File: src/rtl/pipe_pkg.sv
// Shared pipeline types for the fetch/decode boundary.
// Holds the decode bubble encoding and the fetch packet that the fetch
// queue stores and the decode stage consumes.
package pipe_pkg;

   localparam int XLEN = 32;

   // addi x0, x0, 0 -- the canonical RISC-V NOP used as a decode bubble
   localparam logic [XLEN-1:0] NOP_INSTR = 32'h0000_0013;

   typedef struct packed {
      logic [XLEN-1:0] instr;
      logic [XLEN-1:0] pc;
      logic [XLEN-1:0] pc_plus4;
   } fetch_pkt_t;

endpackage

File: src/rtl/fetch_queue_mem.sv
// Storage array for the fetch queue: DEPTH fetch packets with one
// synchronous write port and one asynchronous read port. Entries carry no
// reset; occupancy is tracked entirely by the pointer/count logic in the top.
module fetch_queue_mem
   import pipe_pkg::*;
#(
   parameter int DEPTH = 4,
   localparam int AW   = $clog2(DEPTH)
) (
   input  logic          clk,
   input  logic          we,
   input  logic [AW-1:0] waddr,
   input  fetch_pkt_t    wdata,
   input  logic [AW-1:0] raddr,
   output fetch_pkt_t    rdata
);

   fetch_pkt_t mem_q [DEPTH];

   // Capture the incoming packet at the write pointer on a push.
   always_ff @(posedge clk) begin
      if (we) begin
         mem_q[waddr] <= wdata;
      end
   end

   assign rdata = mem_q[raddr];

endmodule

File: src/rtl/fetch_queue.sv
// Fetch queue: circular FIFO decoupling fetch from decode.
// Head entry is presented to decode with a valid/ready handshake; fetch is
// throttled through enableF; a redirect from execute (PCSrcE) empties the
// queue in one cycle and drops that cycle's fetch.
// DATA_WIDTH must equal pipe_pkg::XLEN because entries use fetch_pkt_t.
// Optional build macro FETCH_QUEUE_PERF_EN adds saturating full/empty
// cycle counters exposed as full_cyclesQ and empty_cyclesQ.
module fetch_queue
   import pipe_pkg::*;
#(
   parameter int DATA_WIDTH = 32,
   parameter int DEPTH      = 4
) (
   input  logic                  clk,
   input  logic                  reset,
   input  logic [DATA_WIDTH-1:0] instrF,
   input  logic [DATA_WIDTH-1:0] PCF,
   input  logic [DATA_WIDTH-1:0] PCPlus4F,
   input  logic                  validF,
   output logic                  enableF,
   input  logic                  PCSrcE,
   input  logic                  readyD,
   output logic                  validD,
   output logic [DATA_WIDTH-1:0] instrD,
   output logic [DATA_WIDTH-1:0] PCD,
   output logic [DATA_WIDTH-1:0] PCPlus4D
`ifdef FETCH_QUEUE_PERF_EN
   ,
   output logic [31:0]           full_cyclesQ,
   output logic [31:0]           empty_cyclesQ
`endif
);

   localparam int AW = $clog2(DEPTH);
   localparam int CW = AW + 1;
   localparam logic [CW-1:0] FULL_CNT = CW'(DEPTH);

   logic [AW-1:0] wr_ptr_q, wr_ptr_d;
   logic [AW-1:0] rd_ptr_q, rd_ptr_d;
   logic [CW-1:0] count_q,  count_d;
   logic          push, pop;
   fetch_pkt_t    wr_pkt, head_pkt;

   // Handshakes: both depend only on registered state plus the redirect, so
   // readyD never reaches enableF and validF never reaches validD.
   assign enableF = (count_q != FULL_CNT) && !PCSrcE;
   assign validD  = (count_q != '0);
   assign push    = validF && enableF;
   assign pop     = validD && readyD && !PCSrcE;

   assign wr_pkt = '{instr: instrF, pc: PCF, pc_plus4: PCPlus4F};

   fetch_queue_mem #(
      .DEPTH(DEPTH)
   ) u_mem (
      .clk  (clk),
      .we   (push),
      .waddr(wr_ptr_q),
      .wdata(wr_pkt),
      .raddr(rd_ptr_q),
      .rdata(head_pkt)
   );

   // Next pointer/count state; a redirect overrides any push or pop.
   always_comb begin
      wr_ptr_d = wr_ptr_q;
      rd_ptr_d = rd_ptr_q;
      count_d  = count_q;
      if (PCSrcE) begin
         wr_ptr_d = '0;
         rd_ptr_d = '0;
         count_d  = '0;
      end else begin
         if (push) wr_ptr_d = wr_ptr_q + AW'(1);
         if (pop)  rd_ptr_d = rd_ptr_q + AW'(1);
         if (push && !pop)      count_d = count_q + CW'(1);
         else if (pop && !push) count_d = count_q - CW'(1);
      end
   end

   // Occupancy state register with asynchronous clear.
   always_ff @(posedge clk or negedge reset) begin
      if (!reset) begin
         wr_ptr_q <= '0;
         rd_ptr_q <= '0;
         count_q  <= '0;
      end else begin
         wr_ptr_q <= wr_ptr_d;
         rd_ptr_q <= rd_ptr_d;
         count_q  <= count_d;
      end
   end

   // Present the head entry, or a NOP bubble when the queue is empty.
   always_comb begin
      instrD   = NOP_INSTR;
      PCD      = '0;
      PCPlus4D = '0;
      if (validD) begin
         instrD   = head_pkt.instr;
         PCD      = head_pkt.pc;
         PCPlus4D = head_pkt.pc_plus4;
      end
   end

`ifdef FETCH_QUEUE_PERF_EN
   logic [31:0] full_cycles_q;
   logic [31:0] empty_cycles_q;

   // Saturating full/empty occupancy counters; redirect cycles are not counted.
   always_ff @(posedge clk or negedge reset) begin
      if (!reset) begin
         full_cycles_q  <= '0;
         empty_cycles_q <= '0;
      end else if (!PCSrcE) begin
         if ((count_q == FULL_CNT) && (full_cycles_q != '1)) begin
            full_cycles_q <= full_cycles_q + 32'd1;
         end
         if ((count_q == '0) && (empty_cycles_q != '1)) begin
            empty_cycles_q <= empty_cycles_q + 32'd1;
         end
      end
   end

   assign full_cyclesQ  = full_cycles_q;
   assign empty_cyclesQ = empty_cycles_q;
`endif

endmodule

File: config.mk
export PLATFORM = asap7
export DESIGN_NAME = fetch_queue
export DESIGN_NICKNAME = d
export VERILOG_FILES = /design/src/rtl/pipe_pkg.sv /design/src/rtl/fetch_queue_mem.sv /design/src/rtl/fetch_queue.sv
export SDC_FILE = /design/constraint.sdc
export NUM_CORES = 1
export LEC_CHECK = 0
export BUFFER_PORTS_ARGS = -buffer_cell BUFx2_ASAP7_75t_R
export CAP_MARGIN = 0
export CORE_ASPECT_RATIO = 2
export CORE_UTILIZATION = 55
export CORNER = BC
export DETAILED_ROUTE_END_ITERATION = 12
export PLACE_DENSITY = 0.76
export RECOVER_POWER = 100
export SLEW_MARGIN = 20
export SYNTH_ARGS = -nofsm -noshare
export SYNTH_HDL_FRONTEND = slang
export SYNTH_SLANG_ARGS = --single-unit
File: constraint.sdc
# times in ps, capacitances in fF
create_clock -name clk -period 201 [get_ports clk]
set_input_delay 20.1 -clock clk [delete_from_list [all_inputs] [get_ports clk]]
set_output_delay 20.1 -clock clk [all_outputs]
set_load 1 [all_outputs]
==> results.py, run 1 <==
metrics = {
    "power_and_ir_drop": {
        "p_leak_nw": 225,
        "power_density_nw_per_um2": 31100,
        "ir_drop_v": 0.0194,
    },
    "timing": {
        "whs_ps": 3.27,
        "fin_skew_ps": 6.55,
        "min_period_over_period": 1.32,
        "slew_violations": 0,
        "worst_slew_pin_slew_ps": 153,
        "setup-violations-final": 444,
        "finalWorstPathRequiredPeriod_ps": 266,
        "setup_ws_ps": -65.1,
        "rsz0062_at_grt": "yes",
        "max_freq_ghz": 3.76,
        "hold_violations": 0,
        "max_slew_margin": 0.523,
    },
    "routing": {
        "wirelength_m2_um": 2320,
        "first_pass_iters": 4,
        "m3_length_um": 3920,
        "drt-wirelength-per-cell_um": 2.36,
        "ant_nets": 0,
        "via_per_inst": 7.37,
        "first_iter_violations": 454,
        "route.m4.wl_um": 734,
        "drc": 0,
        "drt_wl_total_um": 7160,
        "vias": 22349,
    },
    "final_layout": {
        "fin_area_sq_um": 336,
        "drive_gt1_frac": 0.490,
        "area_growth_pct": 22.5,
        "diodes": 0,
        "finalNetCount": 2890,
        "nFillCells": 2549,
        "final_util": 0.681,
    },
    "critical_path": {
        "crit_type": "reg -> out",
        "slowest_stage": "DFFASRHQNx1",
        "crit_top_cell": "BUFx6f",
        "crit_path_end_kind": "output pin",
        "r2r_start": "count_q[0]",
        "crit_chain": "BUFx6f -> BUFx6f -> BUFx12f -> NAND2x1 -> OA211x2 -> OA21x2 -> BUFx3",
        "cp_max_fo": 20,
        "worstPathArrival_ps": 246,
        "worst-r2r-setup-slack_ps": -37,
        "critPathLaunchType": "flop",
        "r2r-end": "u_mem.mem_q[0][95]",
        "critPathMaxStageDelay_ps": 49,
        "rr_worst_depth": 10,
        "required_ps": 181,
        "crit_end": "PCD[20]",
        "crit_start": "rd_ptr_q[0]",
    },
    "synth": {
        "ys_seq_area_frac": 0.418,
        "synth_common_cells": "INVx1, DFFHQNx1, OA21x2",
        "synth_top_area_cell": "DFFHQNx1",
        "synth.distinct_cells": 30,
        "synthTopCellsByArea": "DFFHQNx1, OA21x2, OA211x2",
        "yosysTopAreaCellShare": 0.408,
        "yosys_most_used_dff": "DFFHQNx1",
        "syn-cell-area_sq_um": 275,
        "avgSynthCellArea_sq_um": 0.121,
        "synthArstFlopShare": 0.0179,
        "yosys_warnings": 1,
        "synth_most_common_cell": "INVx1",
        "synth_seq_cells": 391,
        "synthCells": 2275,
    },
    "global_routing": {
        "grt_pass1_vias": 20641,
        "grt_pass1_wl_um": 10500,
        "grt_max_degree": 81,
        "grt-ovfl-total": 0,
        "track_usage": 0.133,
    },
    "clock_tree": {
        "clk_path_buf_depth": 3,
        "cts_made_buffers": 19,
        "cts.sinks": 391,
        "h-tree-depth": 1,
        "insertion_delay_ps": 69,
        "cts_root_buf": "BUFx8",
        "clk_pin_slew_worst_paths_ps": 16,
        "cts_tree": "built",
    },
    "floorplanning": {
        "start_util": 0.556,
        "ioPinCount": 199,
        "fp.dieH_um": 33.6,
        "die_area_sq_um": 598,
        "placementRows": 116,
        "core_sq_um": 494,
        "die_w_um": 17.8,
    },
    "placement": {
        "io_buffer_count": 198,
        "place_hpwl_um": 4170,
        "place_congestion": 0.554,
        "postPlaceCellArea_sq_um": 290,
    },
    "outcome": {
        "status": "complete, but fails checks",
        "violations": "setup timing",
    },
    "worst_hold_path": {
        "hold_class": "in -> reg",
    },
    "run": {
        "max_cap_violations": 0,
    },
}
## through the flow
step / instances / power [W] / setup WS [ps] / TNS (ps)
floorplan: 2281 / 0.00777 / 9.92 / 0
global placement: 2601 / 0.00816 / 6.15 / 0
detailed placement: 2601 / 0.00822 / 5.44 / 0
CTS: 2975 / 0.0103 / -63.9 / -5844
global route: 3033 / 0.0107 / -73.3 / -14807
finish: 3033 / 0.0105 / -65.1 / -12611
## power breakdown
| group | internal [W] | switching, W | total, W | leakage, nW |
|---|---|---|---|---|
| registers | 0.00465 | 0.000511 | 0.00516 | 60.0 |
| logic | 0.00190 | 0.00139 | 0.00329 | 158 |
| clock network | 0.000968 | 0.00104 | 0.00201 | 7.12 |
| total | 0.00752 | 0.00294 | 0.0105 | 225 |
## final cells by class
cell class                      instances  area, sq um  area share
Timing Repair Buffer                  687         63.7       0.189
Clock buffer                           28         6.88      0.0205
Tie cell                                7        0.306    0.000910
Clock inverter                          5        0.729     0.00217
Tap cell                              232         6.77      0.0201
Sequential cell                       391          115       0.341
Inverter                              394         17.5      0.0519
Multi-Input combinational cell       1289          126       0.374
## worst max-delay path, delay by kind of cell, from the launching register on
kind	cells	cell delay, ps
flip-flops	1	49
AO/OA/AOI/OAI	2	45
buffers and inverters	4	67
AND/OR/NAND/NOR	1	7
## metal layers
layer  GRT usage  part of all wire  vias up
M6             0                 0        0
M5        0.0240             0.025        0
M7             0                 0        -
M1             -                 -     8542
M4        0.0185              0.10      164
M2         0.283              0.32    12059
M3         0.312              0.55     1584
## state kept, by name (all words and copies together) (netlist names)
name         flops
count_q          3
wr_ptr_q         2
rd_ptr_q         2
u_mem.mem_q    384
## what timing repair did
action	in CTS	in global routing
setup buffers	5	36
pin swaps	7	43
setup endpoints to repair	98	278
endpoints found under the hold margin	398	3
gates resized for setup	44	112
hold buffers	333	3
cloned	3	27
## logic make-up after synthesis
family | after synthesis | synth area share
DFF | 391 | 0.418
xor gates and xnor gates | 3 | 0.00175
AOI/OAI and AO/OA | 679 | 0.261
and+or+nand+nor | 606 | 0.194
other | 1 | 0.000159
buffers and inverters | 595 | 0.125
## worst min-delay path by stage
stage	to	startpoint	cells past startpoint	slack (ps)
3_3_place_gp	rd_ptr_q[1]	reset	1	25
2_1_floorplan	count_q[0]	reset	0	3
6_report	u_mem.mem_q[0][52]	PCF[20]	5	3
5_1_grt	u_mem.mem_q[0][52]	PCF[20]	5	0.7
4_1_cts	u_mem.mem_q[0][52]	PCF[20]	5	0.1
3_5_place_dp	wr_ptr_q[1]	reset	1	25
## cell usage in the layout (no fill, tap or decap), types with 2 or more instances in the layout
master,instances
AO21x1,48
AND3x1,196
INVx2,4
BUFx16f,19
BUFx8,5
OA21x2,286
AND2x2,3
BUFx4f,6
BUFx10,3
BUFx2,509
OR3x1,202
AND3x2,2
BUFx12f,33
BUFx24,2
BUFx6f,55
OR3x2,2
OA211x2,193
AO21x2,146
DFFHQNx1,384
DFFASRHQNx1,7
NAND2x2,4
BUFx3,74
NAND2x1,192
NOR2x2,2
INVx1,387
NOR2x1,2
INVx8,2
INVx3,4
XNOR2x2,2
BUFx12,2
TIEHIx1,7
BUFx4,7
Note: power is estimated with default switching activity, not from simulation.
==> inputs of run 2 (changes only) <==
--- a/config.mk
+++ b/config.mk
@@ -8,6 +8,7 @@
 export BUFFER_PORTS_ARGS = -buffer_cell BUFx2_ASAP7_75t_R
 export CAP_MARGIN = 0
 export CORE_ASPECT_RATIO = 2
+export CORE_MARGIN = 1.5
 export CORE_UTILIZATION = 55
 export CORNER = BC
 export DETAILED_ROUTE_END_ITERATION = 12
==> run 2 against run 1 <==
Effect of this change: the run still ends with setup timing unresolved; sequential power hardly changed; cell count decreased by 2.6%; clock power about the same; sequential cell count is the same; hold slack got worse by 0.66 ps; setup slack worse by 12 ps; die area grew 8.8%; maximum frequency decreased by 4.4%; routed wire length shrank 5.4%; global-route usage shrank 1.2 points; sequential share of layout area increased by 1.3 points; via count fell by 3.1%; critical path type unchanged; largest power group unchanged; highest routed layer unchanged.
==> results.py, run 2 (synthesis results as in run 1) <==
metrics = {
    "run": {
        "max_cap_violations": 0,
    },
    "critical_path": {
        "worst-r2r-setup-slack_ps": -14,
        "r2r_start": "count_q[0]",
        "cp.depth": 5,
        "crit_path_end_kind": "output pin",
        "slowest_stage": "DFFASRHQNx1",
        "crit_family": "flip-flops",
        "cp_max_fo": 33,
        "worstPathArrival_ps": 258,
        "required_ps": 181,
        "crit_start": "rd_ptr_q[1]",
        "rr_worst_depth": 6,
        "critPathMaxStageDelay_ps": 52,
        "critPathBufInv": 3,
        "r2r-end": "u_mem.mem_q[2][70]",
        "crit_chain": "BUFx6f -> BUFx12f -> OA211x2 -> OR3x1 -> BUFx3",
        "crit_end": "instrD[0]",
        "critPathLaunchType": "flop",
        "crit_type": "reg -> out",
    },
    "routing": {
        "ant_nets": 0,
        "drc": 0,
        "vias": 21649,
        "drt_wl_total_um": 6770,
        "via_per_inst": 7.33,
        "first_iter_violations": 460,
        "first_pass_iters": 4,
        "drt-wirelength-per-cell_um": 2.29,
    },
    "timing": {
        "setup-violations-final": 315,
        "rsz0062_at_grt": "yes",
        "max_slew_margin": 0.682,
        "max_freq_ghz": 3.59,
        "slew_violations": 0,
        "setup_ws_ps": -77.4,
        "finalWorstPathRequiredPeriod_ps": 278,
        "whs_ps": 2.62,
        "hold_violations": 0,
        "fin_skew_ps": 6.11,
        "worst_slew_pin_slew_ps": 102,
        "min_period_over_period": 1.38,
    },
    "final_layout": {
        "final_common_cell": "BUFx2",
        "drive_gt1_frac": 0.476,
        "final_cell_mix": "BUFx2, INVx1, DFFHQNx1, OA21x2, OR3x1",
        "area_growth_pct": 18.2,
        "final_util": 0.657,
        "top_register": "u_mem.mem_q",
        "diodes": 0,
        "reg_top3": "u_mem.mem_q: 384 flops, count_q: 3 flops",
        "nFillCells": 2517,
        "largest_reg_flops": 384,
        "finalNetCount": 2814,
    },
    "power_and_ir_drop": {
        "power_w": 0.0104,
        "power_density_nw_per_um2": 31900,
        "p_leak_nw": 207,
        "ir_drop_v": 0.0160,
    },
    "worst_hold_path": {
        "hold_class": "in -> reg",
    },
    "clock_tree": {
        "clk_pin_slew_worst_paths_ps": 16,
        "cts_tree": "built",
        "cts_root_buf": "BUFx8",
        "cts_made_buffers": 18,
        "clk_path_buf_depth": 3,
        "h-tree-depth": 1,
        "insertion_delay_ps": 68,
        "cts.sinks": 391,
    },
    "placement": {
        "place_hpwl_um": 4150,
        "place_congestion": 0.545,
        "pre_cts_slack_ps": 6.50,
        "io_buffer_count": 198,
    },
    "global_routing": {
        "grt-ovfl-total": 0,
        "use_m4": 0.0204,
        "grt.busiest_layer": "M3",
        "grt_pass1_vias": 20269,
        "grt_max_degree": 65,
        "grt_use_m2": 0.254,
        "grt_pass1_wl_um": 10300,
        "track_usage": 0.121,
        "use_m3": 0.282,
    },
    "floorplanning": {
        "placementRows": 116,
        "die_area_sq_um": 650,
        "core_sq_um": 494,
        "fp.dieH_um": 34.6,
        "ioPinCount": 199,
        "die_w_um": 18.8,
        "start_util": 0.556,
    },
    "outcome": {
        "status": "complete, but fails checks",
        "violations": "setup timing",
    },
}
==> run 2: how the worst min path moves through the flow <==
stage                 startpoint            endpoint  slack, ps  depth (start not counted)
floorplan                  reset          count_q[0]          3                          0
global placement           reset          count_q[1]         26                          1
detailed placement         reset          count_q[1]         26                          1
CTS                 PCPlus4F[12]  u_mem.mem_q[0][12]       0.03                          5
global route              PCF[5]  u_mem.mem_q[0][37]       0.03                          5
finish              PCPlus4F[17]  u_mem.mem_q[0][17]          3                          5
==> run 2: area by class of cell <==
type	instances	area, sq um	area share
Inverter	394	17.4	0.0537
Clock inverter	1	0.102	0.000315
Tap cell	232	6.77	0.0209
Multi-Input combinational cell	1288	126	0.388
Tie cell	7	0.306	0.000944
Sequential cell	391	115	0.353
Clock buffer	29	7.22	0.0222
Timing Repair Buffer	613	52.1	0.161
==> run 2: routing by layer <==
layer / wire (um) / up-vias
M3: 3650 / 1538
M2: 2230 / 11570
M1: - / 8387
M5: 173 / 0
M7: 0 / -
M6: 0 / 0
M4: 721 / 154
==> run 2: where the power goes <==
| part | switching [W] | internal [W] |
|---|---|---|
| combinational | 0.00136 | 0.00183 |
| sequential | 0.000514 | 0.00465 |
| clock | 0.00101 | 0.000990 |
| total | 0.00289 | 0.00747 |
==> run 2: what timing repair did <==
action | CTS | global route
endpoints found under the hold margin | 398 | 2
pin swaps | 3 | 43
setup buffers | 4 | 3
endpoints found under the setup margin | 98 | 252
hold buffers | 320 | 1
resized for setup | 59 | 26
cloned | 1 | 2
==> run 2: through the flow <==
step	instance area, sq um	TNS, ps	cells
2_1_floorplan	275	0	2281
3_3_place_gp	290	0	2594
3_5_place_dp	290	0	2594
4_1_cts	323	-5559	2949
5_1_grt	324	-9558	2955
6_report	324	-6946	2955
==> run 2: worst min-delay path: stages <==
cell and delay [ps]:
BUFx2 11, BUFx2 12, BUFx2 15, AND3x1 11, AO21x2 14
==> inputs of run 3 (changes only) <==
--- a/config.mk
+++ b/config.mk
@@ -12,6 +12,7 @@
 export CORE_UTILIZATION = 55
 export CORNER = BC
 export DETAILED_ROUTE_END_ITERATION = 12
+export GPL_TIMING_DRIVEN = 0
 export PLACE_DENSITY = 0.76
 export RECOVER_POWER = 100
 export SLEW_MARGIN = 20
==> run 3 against run 2 <==
Effect of this change: the run still ends with setup timing unresolved; setup slack improved by 15 ps; total power rose by 0.77%; sequential cell count did not move; hold slack got worse by 2.1 ps; die area did not move; first-iteration DRC count fell by 9.6%; critical path type unchanged; critical endpoint is now instrD[21]; largest cell class unchanged; highest routed layer unchanged.
==> results.py, run 3 (synthesis results as in run 1) <==
metrics = {
    "power_and_ir_drop": {
        "comb_power_share": 0.313,
        "clkPwrFrac": 0.193,
        "p_sw_w": 0.00293,
        "ir_drop_v": 0.0172,
        "p_leak_nw": 217,
        "power_density_nw_per_um2": 31500,
        "p_seq_frac": 0.494,
        "intPower_w": 0.00750,
        "p_sw_frac": 0.281,
    },
    "final_layout": {
        "final_common_cell": "BUFx2",
        "diodes": 0,
        "nFillCells": 2650,
        "drive_gt1_frac": 0.491,
        "largest_reg_flops": 384,
        "reg_top3": "u_mem.mem_q: 384 flops, count_q: 3 flops",
        "top_register": "u_mem.mem_q",
        "final_util": 0.671,
        "finalNetCount": 2902,
        "final_cell_mix": "BUFx2, INVx1, DFFHQNx1, OA21x2, OR3x1",
        "area_growth_pct": 20.8,
    },
    "timing": {
        "min_period_over_period": 1.31,
        "max_freq_ghz": 3.80,
        "slew_violations": 0,
        "finalWorstPathRequiredPeriod_ps": 263,
        "fin_skew_ps": 7.03,
        "setup_ws_ps": -62.0,
        "setup-violations-final": 472,
        "max_slew_margin": 0.851,
        "rsz0062_at_grt": "yes",
        "tns_ps": -10494,
        "hold_violations": 0,
        "worst_slew_pin_slew_ps": 47.7,
    },
    "critical_path": {
        "required_ps": 181,
        "critPathLaunchType": "flop",
        "crit_path_end_kind": "output pin",
        "crit_type": "reg -> out",
        "worst-r2r-setup-slack_ps": -22,
        "cp_max_fo": 10,
        "r2r-end": "u_mem.mem_q[0][10]",
        "worstPathArrival_ps": 243,
        "rr_worst_depth": 7,
        "r2r_start": "count_q[2]",
    },
    "routing": {
        "m3_length_um": 4170,
        "via_per_inst": 7.37,
        "drc": 0,
        "first_iter_violations": 416,
        "ant_nets": 0,
        "first_pass_iters": 4,
        "drt_wl_total_um": 7490,
        "vias": 22440,
        "wirelength_m2_um": 2400,
        "route.m4.wl_um": 677,
        "drt-wirelength-per-cell_um": 2.46,
    },
    "clock_tree": {
        "clk_path_buf_depth": 3,
        "clk_pin_slew_worst_paths_ps": 22,
        "insertion_delay_ps": 69,
        "cts.sinks": 391,
        "cts_root_buf": "BUFx8",
        "h-tree-depth": 1,
        "cts_made_buffers": 18,
        "cts_tree": "built",
    },
    "floorplanning": {
        "start_util": 0.556,
        "die_w_um": 18.8,
        "die_area_sq_um": 650,
        "placementRows": 116,
        "ioPinCount": 199,
        "core_sq_um": 494,
        "fp.dieH_um": 34.6,
    },
    "global_routing": {
        "grt-ovfl-total": 0,
        "track_usage": 0.133,
        "grt_pass1_vias": 21047,
        "grt_pass1_wl_um": 11100,
        "grt_max_degree": 29,
    },
    "placement": {
        "place_hpwl_um": 5280,
        "place_congestion": 0.567,
        "io_buffer_count": 197,
    },
    "worst_hold_path": {
        "hold_path_end": "u_mem.mem_q[1][5]",
        "holdPathStages": 5,
        "min_from": "PCPlus4F[5]",
        "hold_class": "in -> reg",
    },
    "outcome": {
        "violations": "setup timing",
        "status": "complete, but fails checks",
    },
    "run": {
        "max_cap_violations": 0,
    },
}
-- run 3: cell types whose count changed in the layout (fill, tap and decap cells not counted), sizes merged --
cell | previous run | this run
BUF | 642 | 732
-- run 3: worst max-delay path, cell delays in order (launching register included) --
cell,delay (ps)
DFFASRHQNx1,44
BUFx6f,19
BUFx12f,17
BUFx12f,15
NAND2x1,8
OA211x2,26
OA21x2,18
BUFx2,14
-- run 3: worst max path at each step --
stage                startpoint                  to
detailed placement  rd_ptr_q[1]             PCD[26]
global placement    rd_ptr_q[1]             PCD[30]
finish              rd_ptr_q[0]          instrD[21]
floorplan            count_q[1]  u_mem.mem_q[1][36]
CTS                 rd_ptr_q[0]        PCPlus4D[12]
global route        rd_ptr_q[0]          instrD[22]
-- run 3: metal layers --
metal	global-route usage	share of wire
M2	0.269	0.32
M3	0.320	0.56
M4	0.0184	0.090
M5	0.0287	0.032
M6	0	0
M7	0	0
-- run 3: power groups by stage --
stage	clock network, W	logic (W)	registers [W]
2_1_floorplan	0	0.00256	0.00521
3_3_place_gp	0	0.00297	0.00525
3_5_place_dp	0	0.00301	0.00527
4_1_cts	0.00201	0.00323	0.00517
5_1_grt	0.00208	0.00340	0.00520
6_report	0.00201	0.00327	0.00516
-- run 3: final cells by class --
class                           instances  area (sq um)  share of cell area
Inverter                              394          17.4              0.0526
Tap cell                              232          6.77              0.0204
Sequential cell                       391           115               0.346
Clock inverter                          1        0.0729            0.000220
Tie cell                                7         0.306            0.000924
Buffer                                201          22.3              0.0673
Clock buffer                           31          7.36              0.0222
Timing Repair Buffer                  500          37.0               0.112
Multi-Input combinational cell       1288           126               0.379
-- run 3: stage by stage --
stage	std cells	area, sq um	hold WS (ps)	worst slack (ps)	total power [W]
6_report	3045	332	0.536	-62.0	0.0104
5_1_grt	3045	332	0.0170	-69.3	0.0107
4_1_cts	3037	330	0.119	-59.7	0.0104
3_5_place_dp	2710	296	25.2	-40.8	0.00828
3_3_place_gp	2710	296	25.4	-38.0	0.00822
2_1_floorplan	2281	275	3.20	9.92	0.00777
-- run 3: timing repair --
| item | in CTS | in global routing |
|---|---|---|
| hold buffers | 284 | 7 |
| gates cloned | 4 | 1 |
| hold endpoints to repair | 398 | 10 |
| endpoints found under the setup margin | 283 | 452 |
| pin swaps | 5 | 3 |
| setup buffers | 7 | 0 |
| gates resized for setup | 165 | 45 |
